This run uses the IHP SG13G2 PDK with a modified .lib file. The gates' delay, capacitance and power values were changed, so the results differ from those of the original IHP SG13G2. The other PDK files (.lef, .gds, wire RC) are unchanged.

--- config.mk ---
export PLATFORM = ihp-sg13g2
export DESIGN_NAME = mem_wb_stage
export DESIGN_NICKNAME = d
export VERILOG_FILES = /design/src/rtl/mem_wb_stage.sv
export SDC_FILE = /design/constraint.sdc
export NUM_CORES = 1
export LEC_CHECK = 0
export BUFFER_PORTS_ARGS = -buffer_cell sg13g2_buf_2
export CAP_MARGIN = 10
export CORE_ASPECT_RATIO = 1.4
export CORE_MARGIN = 24
export CORE_UTILIZATION = 55
export DETAILED_ROUTE_END_ITERATION = 8
export LIB_FILES = /design/modified/sg13g2_stdcell_typ_1p20V_25C.lib
export PLACE_DENSITY = 0.87
export SYNTH_ARGS = -nofsm -noshare
export SYNTH_HDL_FRONTEND = slang
export SYNTH_SLANG_ARGS = --single-unit
--- constraint.sdc ---
create_clock -name clk -period 2.6 [get_ports clk]
set_input_delay 0.39 -clock clk [delete_from_list [all_inputs] [get_ports clk]]
set_output_delay 0.39 -clock clk [all_outputs]
set_load 0.02 [all_outputs]
--- src/rtl/mem_wb_stage.sv ---
// MEM/WB pipeline register and writeback stage. It extracts load data, selects the
// writeback source, drives the register-file write port and counts retired instructions.
module mem_wb_stage #(
  parameter int ADDR_W = 5,
  parameter int CNT_W  = 32
) (
  input  logic              clk,
  input  logic              rst,
  input  logic              stall,
  input  logic              flush,
  input  logic              in_valid,
  input  logic              in_reg_write,
  input  logic [ADDR_W-1:0] in_wa,
  input  logic [1:0]        in_wb_sel,
  input  logic [2:0]        in_mem_op,
  input  logic [1:0]        in_byte_off,
  input  logic [31:0]       in_alu_result,
  input  logic [31:0]       in_mem_rdata,
  input  logic [31:0]       in_pc_plus8,
  output logic              WE,
  output logic [ADDR_W-1:0] WA,
  output logic [31:0]       WD,
  output logic              valid_o,
  output logic              misalign_err,
  output logic [CNT_W-1:0]  retire_cnt
);

  typedef enum logic [2:0] {
    OP_LW  = 3'b000,
    OP_LB  = 3'b001,
    OP_LBU = 3'b010,
    OP_LH  = 3'b011,
    OP_LHU = 3'b100
  } mem_op_e;

  typedef enum logic [1:0] {
    WB_ALU  = 2'b00,
    WB_MEM  = 2'b01,
    WB_LINK = 2'b10,
    WB_ALU2 = 2'b11
  } wb_sel_e;

  logic              we_q, we_d;
  logic [ADDR_W-1:0] wa_q, wa_d;
  logic [31:0]       wd_q, wd_d;
  logic              valid_q, valid_d;
  logic              misalign_q, misalign_d;
  logic [CNT_W-1:0]  cnt_q, cnt_d;

  logic [7:0]  lane;
  logic [15:0] half;
  logic [31:0] load_data;
  logic [31:0] wb_data;
  logic        misaligned;

  // Load extraction and writeback source select.
  always_comb begin
    // NOTE: every variable gets a default first so no path leaves it unassigned,
    // which would otherwise infer a latch.
    lane       = in_mem_rdata[7:0];
    half       = in_byte_off[1] ? in_mem_rdata[31:16] : in_mem_rdata[15:0];
    load_data  = in_mem_rdata;
    misaligned = 1'b0;
    wb_data    = in_alu_result;

    case (in_byte_off)
      2'd0:    lane = in_mem_rdata[7:0];
      2'd1:    lane = in_mem_rdata[15:8];
      2'd2:    lane = in_mem_rdata[23:16];
      default: lane = in_mem_rdata[31:24];
    endcase

    case (in_mem_op)
      OP_LB:   load_data = {{24{lane[7]}}, lane};
      OP_LBU:  load_data = {24'b0, lane};
      OP_LH:   load_data = {{16{half[15]}}, half};
      OP_LHU:  load_data = {16'b0, half};
      default: load_data = in_mem_rdata;
    endcase

    if (in_valid && (in_wb_sel == WB_MEM)) begin
      case (in_mem_op)
        OP_LB, OP_LBU: misaligned = 1'b0;
        OP_LH, OP_LHU: misaligned = in_byte_off[0];
        default:       misaligned = (in_byte_off != 2'd0);
      endcase
    end

    case (in_wb_sel)
      WB_MEM:  wb_data = misaligned ? 32'd0 : load_data;
      WB_LINK: wb_data = in_pc_plus8;
      default: wb_data = in_alu_result;
    endcase
  end

  // Next-state: flush beats stall beats capture; reset is applied in the register.
  always_comb begin
    we_d       = we_q;
    wa_d       = wa_q;
    wd_d       = wd_q;
    valid_d    = valid_q;
    misalign_d = 1'b0;
    cnt_d      = cnt_q;

    if (flush) begin
      we_d    = 1'b0;
      wa_d    = '0;
      wd_d    = '0;
      valid_d = 1'b0;
    end else if (!stall) begin
      valid_d    = in_valid;
      wa_d       = in_wa;
      wd_d       = wb_data;
      misalign_d = misaligned;
      // Never write $0, so it reads as zero regardless of the register file.
      we_d       = in_valid && in_reg_write && (in_wa != '0) && !misaligned;
      if (in_valid) cnt_d = cnt_q + CNT_W'(1);
    end
  end

  // NOTE: sequential state uses non-blocking assignments so every flop samples
  // the pre-edge values and simulation matches the synthesized registers.
  always_ff @(posedge clk) begin
    if (rst) begin
      we_q       <= 1'b0;
      wa_q       <= '0;
      wd_q       <= '0;
      valid_q    <= 1'b0;
      misalign_q <= 1'b0;
      cnt_q      <= '0;
    end else begin
      we_q       <= we_d;
      wa_q       <= wa_d;
      wd_q       <= wd_d;
      valid_q    <= valid_d;
      misalign_q <= misalign_d;
      cnt_q      <= cnt_d;
    end
  end

  assign WE           = we_q;
  assign WA           = wa_q;
  assign WD           = wd_q;
  assign valid_o      = valid_q;
  assign misalign_err = misalign_q;
  assign retire_cnt   = cnt_q;

endmodule

--- ihp-sg13g2_excerpts/config.mk ---
# Excerpt of ihp-sg13g2/config.mk
# A value set with ?= is a default, which the design's own settings replace.
export DONT_USE_CELLS += \
sg13g2_lgcp_1 \
sg13g2_sighold \
sg13g2_slgcp_1 \
sg13g2_dfrbp_2
export IO_PLACER_V ?= Metal2
export IO_PLACER_H ?= Metal3
export CORE_MARGIN ?= 17.5
export PLACE_DENSITY ?= 0.65
export MIN_ROUTING_LAYER    ?= Metal2
export MAX_ROUTING_LAYER    ?= Metal5
--- ihp-sg13g2_excerpts/tech.lef ---
# Excerpt of ihp-sg13g2/lef/sg13g2_tech.lef
LAYER Metal1
  TYPE ROUTING ;
  DIRECTION HORIZONTAL ;
  PITCH 0.42 ;
  WIDTH 0.16 ;
END Metal1
LAYER Metal2
  TYPE ROUTING ;
  DIRECTION VERTICAL ;
  PITCH 0.48 ;
  WIDTH 0.20 ;
END Metal2
LAYER Metal3
  TYPE ROUTING ;
  DIRECTION HORIZONTAL ;
  PITCH 0.42 ;
  WIDTH 0.20 ;
END Metal3
LAYER Metal4
  TYPE ROUTING ;
  DIRECTION VERTICAL ;
  PITCH 0.48 ;
  WIDTH 0.20 ;
END Metal4
LAYER Metal5
  TYPE ROUTING ;
  DIRECTION HORIZONTAL ;
  PITCH 0.42 ;
  WIDTH 0.20 ;
END Metal5
# Excerpt of ihp-sg13g2/lef/sg13g2_stdcell.lef
SITE CoreSite
  CLASS CORE ;
  SIZE 0.48 BY 3.78 ;
END CoreSite
--- ihp-sg13g2_excerpts/setRC.tcl ---
# Excerpt of ihp-sg13g2/setRC.tcl
# kohm/um and pF/um, for estimates until the routed wires are extracted.
set_layer_rc -layer Metal2 -resistance 2.53519E-03 -capacitance 1.69121E-04
set_layer_rc -layer Metal3 -resistance 1.54329E-03 -capacitance 1.82832E-04
set_layer_rc -layer Metal4 -resistance 6.31424E-04 -capacitance 1.66454E-04
set_layer_rc -layer Metal5 -resistance 6.84051E-04 -capacitance 8.57431E-05
set_wire_rc -signal -resistance 2.07259E-03 -capacitance 1.73072E-04
set_wire_rc -clock -resistance 2.48603E-03 -capacitance 1.44812E-04
--- ihp-sg13g2_excerpts/modified/cells.lib ---
/* modified .lib: these are not the original PDK's values */
/* Excerpt of the modified library that the flow read. It holds, for a selection of cell families,
   the type with the most instances after synthesis (run 1). Some cells of the worst setup path
   after synthesis (run 1) are included. Some of that path's arcs have their delay table, with only
   the index points near the path's slews and loads. Where several tables fit an arc's edges, the
   slowest sets its delay; tables that set no delay on this path are left out. Further tables are
   examples, with their first few index points only. Other cells, attributes and tables are omitted.
   */
/* /design/modified/sg13g2_stdcell_typ_1p20V_25C.lib (modified) */
library (sg13g2_stdcell_typ_1p20V_25C) {
  delay_model : table_lookup;
  capacitive_load_unit (1,pf);
  leakage_power_unit : "1pW";
  time_unit : "1ns";
  voltage_unit : "1V";
  nom_voltage : 1.2;
  power_lut_template (POWER_7x7ds1) {
    variable_1 : input_transition_time;
    variable_2 : total_output_net_capacitance;
  }
  lu_table_template (TIMING_DELAY_7x7ds1) {
    variable_1 : input_net_transition;
    variable_2 : total_output_net_capacitance;
  }
  power_lut_template (passive_POWER_7x1ds1) {
    variable_1 : input_transition_time;
  }
  cell (sg13g2_a221oi_1) {
    area : 14.5152;
    cell_leakage_power : 137.335;
    pin (Y) {
      direction : "output";
      function : "!((A1*A2)+(B1*B2)+C1)";
      timing () {
        related_pin : "A1";
        timing_sense : negative_unate;
        timing_type : combinational;
        cell_rise (TIMING_DELAY_7x7ds1) {
          index_1 ("0.0186, 0.0966");
          index_2 ("0.001, 0.0234, 0.039");
          values ( \
            "0.113197, 0.325791, 0.471616", \
            "0.143245, 0.358068, 0.504256" \
          );
        }
      }
      internal_power () {
        related_pin : "C1";
        rise_power (POWER_7x7ds1) {
          index_1 ("0.0186, 0.0966, 0.174");
          index_2 ("0.001, 0.0234");
          values ( \
            "0.0032629, 0.00353647", \
            "0.00313745, 0.00332724", \
            "0.0032553, 0.00333157" \
          );
        }
      }
    }
    pin (A1) {
      direction : "input";
      capacitance : 0.00287755;
    }
    pin (A2) {
      direction : "input";
      capacitance : 0.0029124;
    }
    pin (B1) {
      direction : "input";
      capacitance : 0.00283679;
    }
    pin (B2) {
      direction : "input";
      capacitance : 0.00292997;
    }
    pin (C1) {
      direction : "input";
      capacitance : 0.00277022;
    }
  }
  cell (sg13g2_and2_1) {
    area : 9.072;
    cell_leakage_power : 132.106;
    pin (X) {
      direction : "output";
      function : "(A*B)";
    }
    pin (A) {
      direction : "input";
      capacitance : 0.00272054;
    }
    pin (B) {
      direction : "input";
      capacitance : 0.00271365;
    }
  }
  cell (sg13g2_and4_2) {
    area : 16.3296;
    pin (X) {
      direction : "output";
      function : "(A*B*C*D)";
      timing () {
        related_pin : "C";
        timing_sense : positive_unate;
        timing_type : combinational;
        cell_rise (TIMING_DELAY_7x7ds1) {
          index_1 ("0.174, 0.3294");
          index_2 ("0.001, 0.0468");
          values ( \
            "0.326962, 0.478847", \
            "0.384639, 0.541377" \
          );
        }
      }
    }
    pin (A) {
      direction : "input";
      capacitance : 0.00253983;
    }
    pin (B) {
      direction : "input";
      capacitance : 0.00266706;
    }
    pin (C) {
      direction : "input";
      capacitance : 0.00266472;
    }
    pin (D) {
      direction : "input";
      capacitance : 0.0026719;
    }
  }
  cell (sg13g2_buf_1) {
    area : 7.2576;
    cell_leakage_power : 90.4599;
    pin (X) {
      direction : "output";
      function : "A";
    }
    pin (A) {
      direction : "input";
      capacitance : 0.00271607;
    }
  }
  cell (sg13g2_buf_4) {
    area : 14.5152;
    pin (X) {
      direction : "output";
      function : "A";
      timing () {
        related_pin : "A";
        timing_sense : positive_unate;
        timing_type : combinational;
        cell_fall (TIMING_DELAY_7x7ds1) {
          index_1 ("0.0186, 0.0966");
          index_2 ("0.001, 0.0936");
          values ( \
            "0.0624446, 0.126646", \
            "0.0998451, 0.165055" \
          );
        }
      }
    }
    pin (A) {
      direction : "input";
      capacitance : 0.00444258;
    }
  }
  cell (sg13g2_dfrbpq_1) {
    area : 48.9888;
    cell_leakage_power : 413.518;
    pin (Q) {
      direction : "output";
      function : "IQ";
      timing () {
        related_pin : "CLK";
        timing_sense : non_unate;
        timing_type : rising_edge;
        cell_rise (TIMING_DELAY_7x7ds1) {
          index_1 ("0.0186, 0.0966");
          index_2 ("0.001, 0.0234, 0.039");
          values ( \
            "0.250099, 0.35449, 0.423795", \
            "0.310213, 0.415523, 0.485014" \
          );
        }
      }
    }
    pin (CLK) {
      direction : "input";
      capacitance : 0.00235423;
      internal_power () {
        rise_power (passive_POWER_7x1ds1) {
          index_1 ("0.0186, 0.0966, 0.174");
          values ( \
            "0.0115991, 0.0111935, 0.0112212" \
          );
        }
      }
    }
    pin (D) {
      direction : "input";
      capacitance : 0.00120668;
    }
    pin (RESET_B) {
      direction : "input";
      capacitance : 0.00432366;
    }
    ff (IQ,IQN) {
      clear : "RESET_B'";
      clocked_on : "CLK";
      next_state : "D";
    }
  }
  cell (sg13g2_inv_1) {
    area : 5.4432;
    cell_leakage_power : 36.5419;
    pin (Y) {
      direction : "output";
      function : "!(A)";
      timing () {
        related_pin : "A";
        timing_sense : negative_unate;
        timing_type : combinational;
        cell_rise (TIMING_DELAY_7x7ds1) {
          index_1 ("0.0186, 0.0966");
          index_2 ("0.001, 0.0234");
          values ( \
            "0.0287906, 0.118856", \
            "0.0557668, 0.178331" \
          );
        }
      }
    }
    pin (A) {
      direction : "input";
      capacitance : 0.00283878;
    }
  }
  cell (sg13g2_mux2_1) {
    area : 18.144;
    cell_leakage_power : 246.339;
    pin (X) {
      direction : "output";
      function : "(!S*A0)+(S*A1)";
      timing () {
        related_pin : "A0";
        timing_sense : positive_unate;
        timing_type : combinational;
        cell_rise (TIMING_DELAY_7x7ds1) {
          index_1 ("0.0186, 0.0966, 0.174");
          index_2 ("0.001, 0.0234");
          values ( \
            "0.108867, 0.206182", \
            "0.157805, 0.255578", \
            "0.191107, 0.290111" \
          );
        }
      }
      internal_power () {
        related_pin : "S";
        rise_power (POWER_7x7ds1) {
          index_1 ("0.0186, 0.0966, 0.174");
          index_2 ("0.001, 0.0234, 0.039");
          values ( \
            "0.00789679, 0.00822791, 0.00825184", \
            "0.00781732, 0.00813166, 0.00818246", \
            "0.00779018, 0.00804292, 0.00809651" \
          );
        }
      }
    }
    pin (A0) {
      direction : "input";
      capacitance : 0.00330885;
    }
    pin (A1) {
      direction : "input";
      capacitance : 0.00343269;
    }
    pin (S) {
      direction : "input";
      capacitance : 0.00600987;
    }
  }
  cell (sg13g2_nand2_1) {
    area : 7.2576;
    cell_leakage_power : 42.2477;
    pin (Y) {
      direction : "output";
      function : "!(A*B)";
    }
    pin (A) {
      direction : "input";
      capacitance : 0.0026262;
    }
    pin (B) {
      direction : "input";
      capacitance : 0.00271009;
    }
  }
  cell (sg13g2_nand2b_1) {
    area : 9.072;
    pin (Y) {
      direction : "output";
      function : "!(!A_N*B)";
      timing () {
        related_pin : "A_N";
        timing_sense : positive_unate;
        timing_type : combinational;
        cell_fall (TIMING_DELAY_7x7ds1) {
          index_1 ("0.0186, 0.0966, 0.174");
          index_2 ("0.001, 0.0234, 0.039");
          values ( \
            "0.0607708, 0.153925, 0.216082", \
            "0.0920124, 0.185742, 0.248048", \
            "0.111395, 0.205413, 0.267721" \
          );
        }
      }
    }
    pin (A_N) {
      direction : "input";
      capacitance : 0.00204038;
    }
    pin (B) {
      direction : "input";
      capacitance : 0.00275309;
    }
  }
  cell (sg13g2_nor2_1) {
    area : 7.2576;
    cell_leakage_power : 45.6079;
    pin (Y) {
      direction : "output";
      function : "!(A+B)";
    }
    pin (A) {
      direction : "input";
      capacitance : 0.00288865;
    }
    pin (B) {
      direction : "input";
      capacitance : 0.00277311;
    }
  }
  cell (sg13g2_nor2_2) {
    area : 10.8864;
    pin (Y) {
      direction : "output";
      function : "!(A+B)";
      timing () {
        related_pin : "B";
        timing_sense : negative_unate;
        timing_type : combinational;
        cell_rise (TIMING_DELAY_7x7ds1) {
          index_1 ("0.0186, 0.0966");
          index_2 ("0.001, 0.0234, 0.039");
          values ( \
            "0.0406898, 0.130106, 0.189917", \
            "0.0675762, 0.174547, 0.235702" \
          );
        }
      }
    }
    pin (A) {
      direction : "input";
      capacitance : 0.00551315;
    }
    pin (B) {
      direction : "input";
      capacitance : 0.0053241;
    }
  }
  cell (sg13g2_o21ai_1) {
    area : 9.072;
    cell_leakage_power : 102.578;
    pin (Y) {
      direction : "output";
      function : "!((A1+A2)*B1)";
      timing () {
        related_pin : "A1";
        timing_sense : negative_unate;
        timing_type : combinational;
        cell_rise (TIMING_DELAY_7x7ds1) {
          index_1 ("0.0186, 0.0966, 0.174");
          index_2 ("0.001, 0.0234");
          values ( \
            "0.0828835, 0.277297", \
            "0.118232, 0.31748", \
            "0.141216, 0.351869" \
          );
        }
      }
    }
    pin (A1) {
      direction : "input";
      capacitance : 0.00354013;
    }
    pin (A2) {
      direction : "input";
      capacitance : 0.00350763;
    }
    pin (B1) {
      direction : "input";
      capacitance : 0.00337011;
    }
  }
  cell (sg13g2_or2_1) {
    area : 9.072;
    cell_leakage_power : 71.2349;
    pin (X) {
      direction : "output";
      function : "(A+B)";
      timing () {
        related_pin : "A";
        timing_sense : positive_unate;
        timing_type : combinational;
        cell_rise (TIMING_DELAY_7x7ds1) {
          index_1 ("0.0186, 0.0966, 0.174");
          index_2 ("0.001, 0.0234, 0.039");
          values ( \
            "0.0918777, 0.199416, 0.270212", \
            "0.152455, 0.260846, 0.331728", \
            "0.19152, 0.301328, 0.372144" \
          );
        }
      }
    }
    pin (A) {
      direction : "input";
      capacitance : 0.0029625;
    }
    pin (B) {
      direction : "input";
      capacitance : 0.00275654;
    }
  }
  cell (sg13g2_tiehi) {
    area : 7.2576;
    cell_leakage_power : 56.9048;
    pin (L_HI) {
      direction : "output";
      function : "1";
    }
  }
  cell (sg13g2_xnor2_1) {
    area : 14.5152;
    cell_leakage_power : 212.296;
    pin (Y) {
      direction : "output";
      function : "!(A^B)";
    }
    pin (A) {
      direction : "input";
      capacitance : 0.00635262;
    }
    pin (B) {
      direction : "input";
      capacitance : 0.00574979;
    }
  }
  cell (sg13g2_xor2_1) {
    area : 14.5152;
    pin (X) {
      direction : "output";
      function : "(A^B)";
      timing () {
        related_pin : "B";
        timing_sense : positive_unate;
        timing_type : combinational;
        when : "!A";
        cell_fall (TIMING_DELAY_7x7ds1) {
          index_1 ("0.0186, 0.0966, 0.174");
          index_2 ("0.001, 0.0234");
          values ( \
            "0.0744873, 0.130526", \
            "0.103204, 0.160571", \
            "0.122758, 0.181569" \
          );
        }
      }
    }
    pin (A) {
      direction : "input";
      capacitance : 0.00649216;
    }
    pin (B) {
      direction : "input";
      capacitance : 0.00580324;
    }
  }
}
# results with the modified .lib
# Word-level counts from Yosys, hierarchy flattened
# Index checks and enable logic that the tools add are counted.
# Widths: inputs -> output; s select.
[totals]
regBits = 72
inputBits = 114
elab_cells = 37
output_inout_bits = 72
[classes]
n_reduce_logical = 13
n_eq_ne = 8
n_addsub = 1
bitwise = 2
muxes = 7
[op_table]
columns = ["cell", "n"]
rows = [
  ["$pmux 32 s4", 1],
  ["$pmux 32 s2", 1],
  ["$add 32x1->32 const B", 1],
  ["$mux 32", 1],
  ["$pmux 8 s3", 1],
  ["$mux 16", 1],
  ["$eq 3x2->1 const B", 2],
  ["$reduce_or 2->1", 3],
  ["$reduce_bool 5->1", 1],
  ["$eq 2x1->1 const B", 2],
  ["$eq 2x2->1 const B", 2],
  ["$logic_and 1x1->1", 4],
  ["$eq 3x1->1 const B", 1],
  ["$eq 3x3->1 const B", 1],
  ["$reduce_and 3->1", 1],
  ["$reduce_or 3->1", 1],
  ["$logic_not 2->1", 1],
  ["$not 1->1", 2],
  ["$pmux 1 s2", 1],
  ["$reduce_bool 2->1", 1],
  ["$logic_not 1->1", 1],
  ["$mux 1", 1],
]

# Logic depth before layout (Yosys ltp)
# Gate-level depths: netlist (run 1).
[logic_depth]
word_depth = 6
depth_mapped = 10
mapped_depth_nobuf = 6

# Worst setup path after synthesis (run 1)
# Ideal clock, no wire load.
[synth_path]
path_type = "input to register"
start = "in stall"
end = "reg cnt_q[15] (netlist: retire_cnt[15])"
t_required_ns = 2.403
setup_time_ns = 0.197
n_path_buf = 2
cell_stages = 8
setup_slack_ns = 0.773
t_arrival_ns = 1.630
path_cell_list = "buf_4 nand2b_1 buf_4 nor4_2 and4_2 nand4_1 xor2_1 nor2_2"
[synth_between]
elab_chain_len = 2
[synth_lines]
columns = ["item", "line", "rtl"]
rows = [
  ["start, declared", "9", "input logic stall,"],
  ["$not 1->1 (no line)", "-", ""],
  ["$reduce_and 3->1 (no line)", "-", ""],
  ["end signal, assigned", "137", "cnt_q <= cnt_d;"],
  ["end, declared", "48", "logic [CNT_W-1:0] cnt_q, cnt_d;"],
]
# Every way passes these cells.
# A chain may end at the register's enable or synchronous reset.

# Final worst setup path (run 1)
[layout_path]
start = "reg cnt_q[17] (netlist: retire_cnt[17])"
end = "reg cnt_q[31] (netlist: retire_cnt[31])"
[layout_between]
elab_chain_len = 1
[layout_lines]
columns = ["item", "line", "rtl"]
rows = [
  ["$add 32x1->32", "117", "if (in_valid) cnt_d = cnt_q + CNT_W'(1);"],
]
# Every way passes these cells.

# Use of the excerpt's cells after synthesis (run 1)
[synth_cell_usage]
columns = ["lib_cell", "n", "area_um2"]
rows = [
  ["dfrbpq_1", 72, 3527.2],
  ["o21ai_1", 57, 517.1],
  ["a221oi_1", 49, 711.2],
  ["nor2_1", 48, 348.4],
  ["buf_1", 34, 246.8],
  ["mux2_1", 33, 598.8],
  ["nand2_1", 31, 225.0],
  ["xnor2_1", 19, 275.8],
  ["xor2_1", 15, 217.7],
  ["inv_1", 14, 76.2],
  ["and2_1", 12, 108.9],
  ["buf_4", 5, 72.6],
  ["nor2_2", 2, 21.8],
  ["nand2b_1", 2, 18.1],
  ["or2_1", 2, 18.1],
  ["and4_2", 1, 16.3],
  ["tiehi", 1, 7.3],
  ["types not in the excerpt (14)", 106, 1126.4],
  ["all cells", 503, 8133.6],
]

# Cell delays on the worst setup path before layout (run 1)
# Ideal clock, no wire load.
[synth_path_start]
path_type = "input to register"
port_arrival_ns = 0.3900
[synth_arcs]
columns = ["lib_cell", "arc", "edge_in_out", "input_transition_ns", "fanout", "load_pF", "arc_delay_ns"]
rows = [
  ["buf_4", "A -> X", "fall -> fall", 0.0000, 5, 0.0128, 0.0617],
  ["nand2b_1", "A_N -> Y", "fall -> fall", 0.0244, 1, 0.0042, 0.0766],
  ["buf_4", "A -> X", "fall -> fall", 0.0391, 6, 0.0219, 0.0868],
  ["nor4_2", "C -> Y", "fall -> rise", 0.0322, 6, 0.0198, 0.2730],
  ["and4_2", "C -> X", "rise -> rise", 0.2974, 4, 0.0142, 0.4178],
  ["nand4_1", "D -> Y", "rise -> fall", 0.1024, 1, 0.0057, 0.1439],
  ["xor2_1", "B -> X", "fall -> fall", 0.1299, 1, 0.0052, 0.1224],
  ["nor2_2", "B -> Y", "fall -> rise", 0.0662, 1, 0.0012, 0.0580],
]
[synth_path_end]
t_arrival_ns = 1.6303
t_required_ns = 2.4029
setup_slack_ns = 0.7726

# results with the modified .lib
==> results.md, run 1 <==
* Status: complete, but fails checks
* Failing checks: max-fanout violations
* Register share of total power at 46.3%
* FP Rows at 37
* PwrDens at 315 nW/µm²
* CP arrival at ~2200 ps
* Inserted Clock Buffers at 17
* Final Cell Area at 11100 µm²
* Layout area overhead at 36.4%
* CP Data Required Time at 2730 ps
* Peak VDD IR at 4650 µV
* CP endpoint: retire_cnt[31]
* Leading area contributor after synthesis: dfrbpq_1
* Switching share of power at 16.5%
* Post-synthesis register bit count at 72
* CP startpoint: retire_cnt[17]
* Nets at roughly 890
* Area contributors post-synth: dfrbpq_1, a221oi_1, mux2_1, o21ai_1, nor2_1
* Die Wd at around 150 µm
* Final Setup Violations at 0
* Antenna Nets Post-Route at 0
* Syn avg cell area at 16.2 µm²
* Share of total power in the clock network at a little over two fifths
* Critical Path End Type: flip-flop
* Most frequent cells in the layout: buf_2, dfrbpq_1, tiehi
* Distinct cells, synth at 31
* Origin of the critical flop-to-flop path: retire_cnt[17]
* Min-delay worst type: input pin to flip-flop
* CTS tree: done
* Combinational power share at 9.6%
* Ports at roughly 190
* Most common cell on crit path: and4_1
* Initial antenna violation count at 0
* Levels on crit path at 6
* Die ar. at 28900 µm²
* DPL Wire Length at a little under 20000 µm
* Worst skew pair latency at 320 ps
* Fillers at 607
* Final cycle utilization of the critical path at 78.7%
* Yosys warns at 1
* First-pass GRT wire length at between 30000 and 40000 µm
* Worst path max stage delay at 370 ps
* Pins over their fanout limit at 1
* Share of layout cells above drive strength 1 at 26.8%
* DRT Pass-1 Iters at 5
* RSZ-0062 raised after global routing: false
* Maximum number of pins on one net before global-route repair at 17
* Die span in y at 192 µm
* Worst reg2reg path depth at 6
* Crit Path Class: flip-flop to flip-flop
* # DRC at 0
* Core area at between 10000 and 15000 µm²
* H-tree depth at 4
* Drt wl/cell at between 20 and 30 µm
* # clock sinks at 72
* Slowest-stage cell, CP: dfrbpq_1
* Clk_skew at 3.59 ps
* Worst-Margin Slew at 556 ps
* Total track usage at about 11%
* Max-slew headroom at 77.8%
* Gr ovfl total at 0
* Leakage at 256 nW
* Gpl congestion at around 0.63
* Multi-input logic area at 4170 µm²
* Reg-to-reg endpoint: retire_cnt[31]
* Cell breakdown of the critical path: and4_1, and4_1, nand4_1, nor3_1, xnor2_1, nor2_1
* Port bufs at around 190
* Resize count post-CTS at 0
* CP Launch Type: flip-flop
* Routed via count at ~4700
* Placed Area at about 10000 µm²
* Maximum fanout along the worst path at 5
* Most common cell after layout, fill and taps aside: buf_2
* Internal Power at roughly 2.9 mW
* Hold-fix buffers, CTS at 0
* Avg Vias per Cell at 6.04
* Final WL at 22900 µm
* Post-CTS Setup Inserts at 0
* Min Tclk post-route at 2050 ps
* Hold Fails Final Rpt at 0
* Max Freq at 0.489 GHz
* Clk pin slew, worst setup/hold paths at approximately 30 ps
* Setup TNS at 0 ps
* Starting DRT DRC Count at slightly below 400
* Worst Path Buf+Inv at 0
* Slew Viols, Final at 0
* Root Driver: buf_8
* Initial Util at a little under three fifths
* Max_cap viols at 0
* N_diodes at 0
* Net Sw Power at around 0.58 mW
* Cell family with most CP delay: simple AND/OR/NAND/NOR gates
* Synth top area share at between 40 and 50%
* Worst reg-to-reg setup slack at 550 ps
* Storage element area at 3530 µm²
* Register area share after synthesis at 43.4%
* Clock buffer depth at 2
* Tap cells at 0
* Vias in the first global route at between 4000 and 5000
* Netlist Area Pre-Place at slightly above 8000 µm²
* Cells after Synth at 503
[cell type report]
cell class	instances	share of cell area, %
multi-input cells	373	37.6
flip-flops and latches	72	31.8
repair buffers	228	18.0
clock buffers	25	7.28
tie cells	72	4.71
inverters	14	0.687
[worst min-delay path, delay by kind of cell]
family                 cells  cell delay [ps]
AND/OR/NAND/NOR            1               30
buffers and inverters      1               60
AO/OA/AOI/OAI              1               60
[sequential cells by signal (all words and copies together), names as in the netlist]
register / flops
WA: 5
WD: 32
misalign_err: 1
WE: 1
valid_o: 1
retire_cnt: 32
[worst min path at each step]
stage	startpoint	end	cells after the start
after CTS	in_mem_rdata[0]	WD[0]	3
after global routing	in_mem_rdata[3]	WD[3]	3
after global placement	WA[3]	WA[3]	2
after detailed placement	WA[3]	WA[3]	2
after floorplan	WA[3]	WA[3]	2
final	in_mem_rdata[3]	WD[3]	3
[kinds of logic after synthesis]
group	synth area share, %
compound gates	19.6
simple gates	17.3
flops	43.4
xor+xnor	6.07
other cells	0.0892
mux	8.30
buf+inv	5.31
[routing by layer]
metal / vias to the layer above / wire length, µm / track usage (%)
Metal5: - / 3 / 0
Metal3: 226 / 9560 / 15.4
Metal2: 2145 / 12000 / 27.9
Metal1: 2365 / - / -
Metal4: 2 / 1420 / 1.17
[power by group through the flow]
stage	logic, mW	clock network (mW)	registers (mW)
finish	0.336	1.54	1.62
floorplan	0.171	0	1.64
global route	0.364	1.60	1.62
detailed placement	0.328	0	1.63
CTS	0.330	1.55	1.62
global placement	0.320	0	1.63
[Yosys cell counts]
| master | instances |
|---|---|
| o21ai_1 | 57 |
| and4_2 | 1 |
| nor2b_1 | 29 |
| a21oi_1 | 25 |
| a22oi_1 | 10 |
| nand2_1 | 31 |
| inv_1 | 14 |
| a221oi_1 | 49 |
| buf_1 | 34 |
| a21oi_2 | 1 |
| nor4_1 | 2 |
| mux4_1 | 2 |
| buf_2 | 4 |
| and3_1 | 6 |
| buf_4 | 5 |
| a21o_1 | 1 |
| and2_1 | 12 |
| nand4_1 | 7 |
| mux2_1 | 33 |
| tiehi | 1 |
| and4_1 | 3 |
| dfrbpq_1 | 72 |
| nor2_2 | 2 |
| nand2b_1 | 2 |
| nor3_1 | 4 |
| nor2_1 | 48 |
| nor4_2 | 2 |
| nand3_1 | 10 |
| xnor2_1 | 19 |
| xor2_1 | 15 |
| or2_1 | 2 |
[metrics by stage]
step                      hold slack (ps)  instances  total power, mW  setup slack, ps  util [%]
final                                 274        784             3.49              555      77.2
after global routing                  246        784             3.58              442      77.2
after CTS                             256        784             3.50              571      77.2
after detailed placement              423        759             1.96              371      71.6
after global placement                415        759             1.95              460      71.6
after floorplan                       487        574             1.81              773         -
(Power assumes the default switching activity.)
==> inputs of run 2 (changes only) <==
- CORE_UTILIZATION: 55 -> 52
- PLACE_DENSITY: 0.87 -> 0.83
- clock period: 2.6 -> 2 ns (I/O delays scaled with it)
# results with the modified .lib
==> run 2 against run 1 <==
Net effect:
- the run still ends with max-fanout violations unresolved
- cell count grew 2.0%
- total power grew 30%
- cell area grew 1.0%
- critical endpoint is now retire_cnt[25]
- first-iteration DRC count shrank 25%
- non-clock buffer count grew 16
==> results.md, run 2 (synthesis gave the netlist of run 1 again) <==
* Peak VDD IR at 5780 µV
* Worst Path Buf+Inv at 0
* DPL Wire Length at 19800 µm
* Antenna Nets Post-Route at 0
* Critical Path End Type: flip-flop
* Final WL at approximately 23000 µm
* Pwr Total at 4.54 mW
* CTS tree: done
* CP Data Required Time at 2120 ps
* Die Wd at 154 µm
* Gpl congestion at 0.606
* Cell family with most CP delay: simple AND/OR/NAND/NOR gates
* Starting DRT DRC Count at 294
* Clk_skew at 4.11 ps
* Fillers at 673
* Min-delay worst type: input pin to flip-flop
* Min Tclk post-route at approximately 1900 ps
* Layout area overhead at 37.8%
* Slowest-stage cell, CP: dfrbpq_1
* Gr ovfl total at 0
* Final cycle utilization of the critical path at 93.2%
* Metal4 Use GR at 0.954%
* CP Launch Type: flip-flop
* Max_cap viols at 0
* Final Setup Violations at 0
* Die ar. at 30100 µm²
* Setup TNS at 0 ps
* Tap cells at 0
* Routed via count at 4717
* Maximum number of pins on one net before global-route repair at 17
* Drt wl/cell at 28.9 µm
* Max-slew headroom at 82.3%
* H-tree depth at 4
* Slew Viols, Final at 0
* Core area at 15200 µm²
* Maximum fanout along the worst path at 4
* Inserted Clock Buffers at 17
* Most common cell on crit path: and4_1
* N_diodes at 0
* Die span in y at 196 µm
* # clock sinks at 72
* RSZ-0062 raised after global routing: false
* Most frequent cells in the layout: buf_2, dfrbpq_1, tiehi
* Total track usage at 10.4%
* Share of layout cells above drive strength 1 at between 20% and 30%
* Most common cell after layout, fill and taps aside: buf_2
* # DRC at 0
* Storage element area at about 3500 µm²
* GR Layer Usage Metal3 at 15.4%
* Ports at 186
* CP arrival at 1990 ps
* Grt peak-use layer: Metal2
* Clk pin slew, worst setup/hold paths at 30 ps
* Clock buffer depth at 2
* Worst path max stage delay at roughly 370 ps
* Max Freq at 0.537 GHz
* Status: complete, but fails checks
* Port bufs at 185
* Cell breakdown of the critical path: and4_1, and4_1, nand4_1, nor3_1, xnor2_1, nor2_1
* Post-CTS Setup Inserts at 0
* Vias in the first global route at 4849
* Hold-fix buffers, CTS at 0
* Resize count post-CTS at 0
* Nets at 908
* Hold Fails Final Rpt at 0
* Metal2 Track Usage GR at 26.7%
* Failing checks: max-fanout violations
* First-pass GRT wire length at 34900 µm
* Worst-Margin Slew at 443 ps
* Pins over their fanout limit at 1
* Initial Util at 53.6%
* Avg Vias per Cell at 5.90
* Root Driver: buf_8
* Crit Path Class: flip-flop to flip-flop
* Worst skew pair latency at 320 ps
* Initial antenna violation count at 0
* FP Rows at 38
* Multi-input logic area at 4170 µm²
* Leakage at 298 nW
* PwrDens at 405 nW/µm²
* DRT Pass-1 Iters at 5
[run 2: worst register-to-register path, stage delays in order, from the launching register on]
cell and delay [ps]:
dfrbpq_1 370, and4_1 350, and4_1 300, nand4_1 240, nor3_1 220, xnor2_1 130
nor2_1 60
[run 2: path summary, 6_finish.rpt]
check	from	endpoint	slack, ps	cells after the start
worst max-delay path	retire_cnt[18]	retire_cnt[25]	140	6
worst min-delay path	in_mem_rdata[4]	WD[4]	180	3
worst max register to register	retire_cnt[18]	retire_cnt[25]	140	6
worst min register to register	WA[2]	WA[2]	440	2
[run 2: layout make-up]
cell class	instances	area share, %
Tie cell	72	4.66
Timing Repair Buffer	244	18.8
Clock buffer	25	7.20
Sequential cell	72	31.5
Inverter	14	0.680
Multi-Input combinational cell	373	37.2
[run 2: per-layer routing]
metal	vias to the layer above	wire, µm
Metal2	2128	12000
Metal4	0	1150
Metal3	185	9920
Metal1	2404	-
Metal5	-	0
[run 2: where the power goes]
group	switching, mW	internal, mW
logic	0.237	0.205
clock network	0.502	1.49
registers	0.0128	2.09
total	0.752	3.79
[run 2: stage by stage]
step	hold WS [ps]	util [%]	std cells	cell area, µm²	worst slack, ps
floorplan	432	-	574	8650	200
global placement	415	68.6	775	10400	145
detailed placement	431	68.6	775	10400	88.7
CTS	161	73.9	800	11200	126
global route	170	73.9	800	11200	13.7
finish	178	73.9	800	11200	136
==> inputs of run 3 (changes only) <==
- MAX_ROUTING_LAYER: not set -> Metal4
# results with the modified .lib
==> run 3 against run 2 <==
Net effect:
- the run still ends with max-fanout violations unresolved
- core utilization stayed put
- sequential power hardly changed
- global-route usage is 4.0 points higher
- clock power hardly changed
- clock-buffer cell count stayed put
- register-to-register slack hardly changed
- cell count stayed put
- highest routed layer unchanged
==> results.md, run 3 (synthesis gave the netlist of run 1 again) <==
* DPL Wire Length at 19800 µm
* Starting DRT DRC Count at between 300 and 400
* Maximum number of pins on one net before global-route repair at 17
* Most frequent cells in the layout: buf_2, dfrbpq_1, tiehi
* Ports at 186
* Avg Vias per Cell at approximately 6
* Final Setup Violations at 0
* Placed Area at 10400 µm²
* Inserted Clock Buffers at 17
* DRT Pass-1 Iters at 4
* Failing checks: max-fanout violations
* Min Tclk post-route at about 1900 ps
* Worst reg-to-reg setup slack at between 100 and 150 ps
* Hold path startpoint: in_mem_rdata[4]
* Worst reg2reg path depth at 6
* Routed via count at about 4700
* Initial Util at 53.6%
* Hold path depth at 3
* N_diodes at 0
* Metal2 Wirelength at about 12000 µm
* Pins over their fanout limit at 1
* Critical Path End Type: flip-flop
* Gpl congestion at 0.761
* Clk_skew at ~3.5 ps
* Hold worst-path end: WD[4]
* Min-delay worst type: input pin to flip-flop
* Final Cell Area at 11200 µm²
* Die span in y at just under 200 µm
* FP Rows at 38
* Max_cap viols at 0
* CP Launch Type: flip-flop
* Die Wd at ~150 µm
* # DRC at 0
* # clock sinks at 72
* Clk pin slew, worst setup/hold paths at roughly 30 ps
* Max Freq at 0.534 GHz
* Die ar. at 30100 µm²
* Max-slew headroom at between 80% and 90%
* CP arrival at 2000 ps
* Worst setup margin at ~130 ps
* Share of layout cells above drive strength 1 at 26.1%
* Hold Fails Final Rpt at 0
* Origin of the critical flop-to-flop path: retire_cnt[18]
* Worst skew pair latency at 320 ps
* Final cycle utilization of the critical path at 93.7%
* RSZ-0062 raised after global routing: false
* First-pass GRT wire length at around 35000 µm
* Gr ovfl total at 0
* Drt wl/cell at 28.9 µm
* Initial antenna violation count at 0
* Total track usage at between 10% and 20%
* PwrDens at 405 nW/µm²
* Antenna Nets Post-Route at 0
* Crit Path Class: flip-flop to flip-flop
* Nets at 908
* Leakage at between 200 and 300 nW
* Pre-CTS setup slack at 88.7 ps
* Reg-to-reg endpoint: retire_cnt[25]
* CTS tree: done
* Peak VDD IR at a little under 6000 µV
* H-tree depth at 4
* Port bufs at 185
* Status: complete, but fails checks
* Routed wl Metal3 at 9870 µm
* Root Driver: buf_8
* Layout area overhead at 37.8%
* CP Data Required Time at 2120 ps
* Core area at 15200 µm²
* Most common cell after layout, fill and taps aside: buf_2
* Maximum fanout along the worst path at 4
* Final WL at 23100 µm
* Tap cells at 0
* Vias in the first global route at roughly 5000
* Worst-Margin Slew at 451 ps
* Slew Viols, Final at 0
* Setup TNS at 0 ps
* WL Metal4 at around 1300 µm
* Clock buffer depth at 2
==> run 3: power by group <==
group | internal [mW] | switching, mW
logic | 0.205 | 0.237
registers | 2.09 | 0.0127
clock network | 1.50 | 0.502
total | 3.79 | 0.752
==> run 3: worst max path at each step <==
stage                    from  slack [ps]  cells after the start              to
6_report       retire_cnt[18]         130                      6  retire_cnt[25]
3_3_place_gp            stall         150                      7  retire_cnt[22]
3_5_place_dp     in_mem_op[0]          90                      8           WD[3]
5_1_grt        retire_cnt[18]          20                      7  retire_cnt[29]
4_1_cts        retire_cnt[14]         130                      6  retire_cnt[22]
2_1_floorplan   retire_cnt[0]         200                      6  retire_cnt[15]
==> run 3: area by class of cell <==
| class | count | area [µm²] |
|---|---|---|
| clock buffer | 25 | 807 |
| fill | 673 | 3960 |
| inverter | 14 | 76.2 |
| multi-input combinational | 373 | 4170 |
| sequential | 72 | 3530 |
| tie | 72 | 523 |
| timing repair buffer | 244 | 2110 |
==> run 3: stage by stage <==
step / utilization (%) / cells / total power, mW / hold WS, ps
finish: 73.9 / 800 / 4.54 / 178
global route: 73.9 / 800 / 4.67 / 168
CTS: 73.9 / 800 / 4.56 / 161
detailed placement: 68.6 / 775 / 2.55 / 431
global placement: 68.6 / 775 / 2.54 / 415
floorplan: - / 574 / 2.36 / 432
==> run 3: repair_timing <==
| item | CTS | global route |
|---|---|---|
| resized for setup | 0 | 1 |
| setup buffers | 0 | 0 |
| endpoints found under the setup margin | 0 | 3 |
| hold buffers | 0 | 0 |
==> run 3: worst max-delay path: stages, from the launching register on <==
cell and delay [ps]:
dfrbpq_1 370, and4_1 350, and4_1 300, nand4_1 240, nor3_1 220, xnor2_1 130, nor2_1 60
==> run 3: layer usage <==
metal   GRT usage (%)  vias up  share of wire, %
Metal5              -        -                 0
Metal4          0.954        0               5.4
Metal3           15.4      175                43
Metal2           26.7     2136                52
Metal1              -     2400                 -
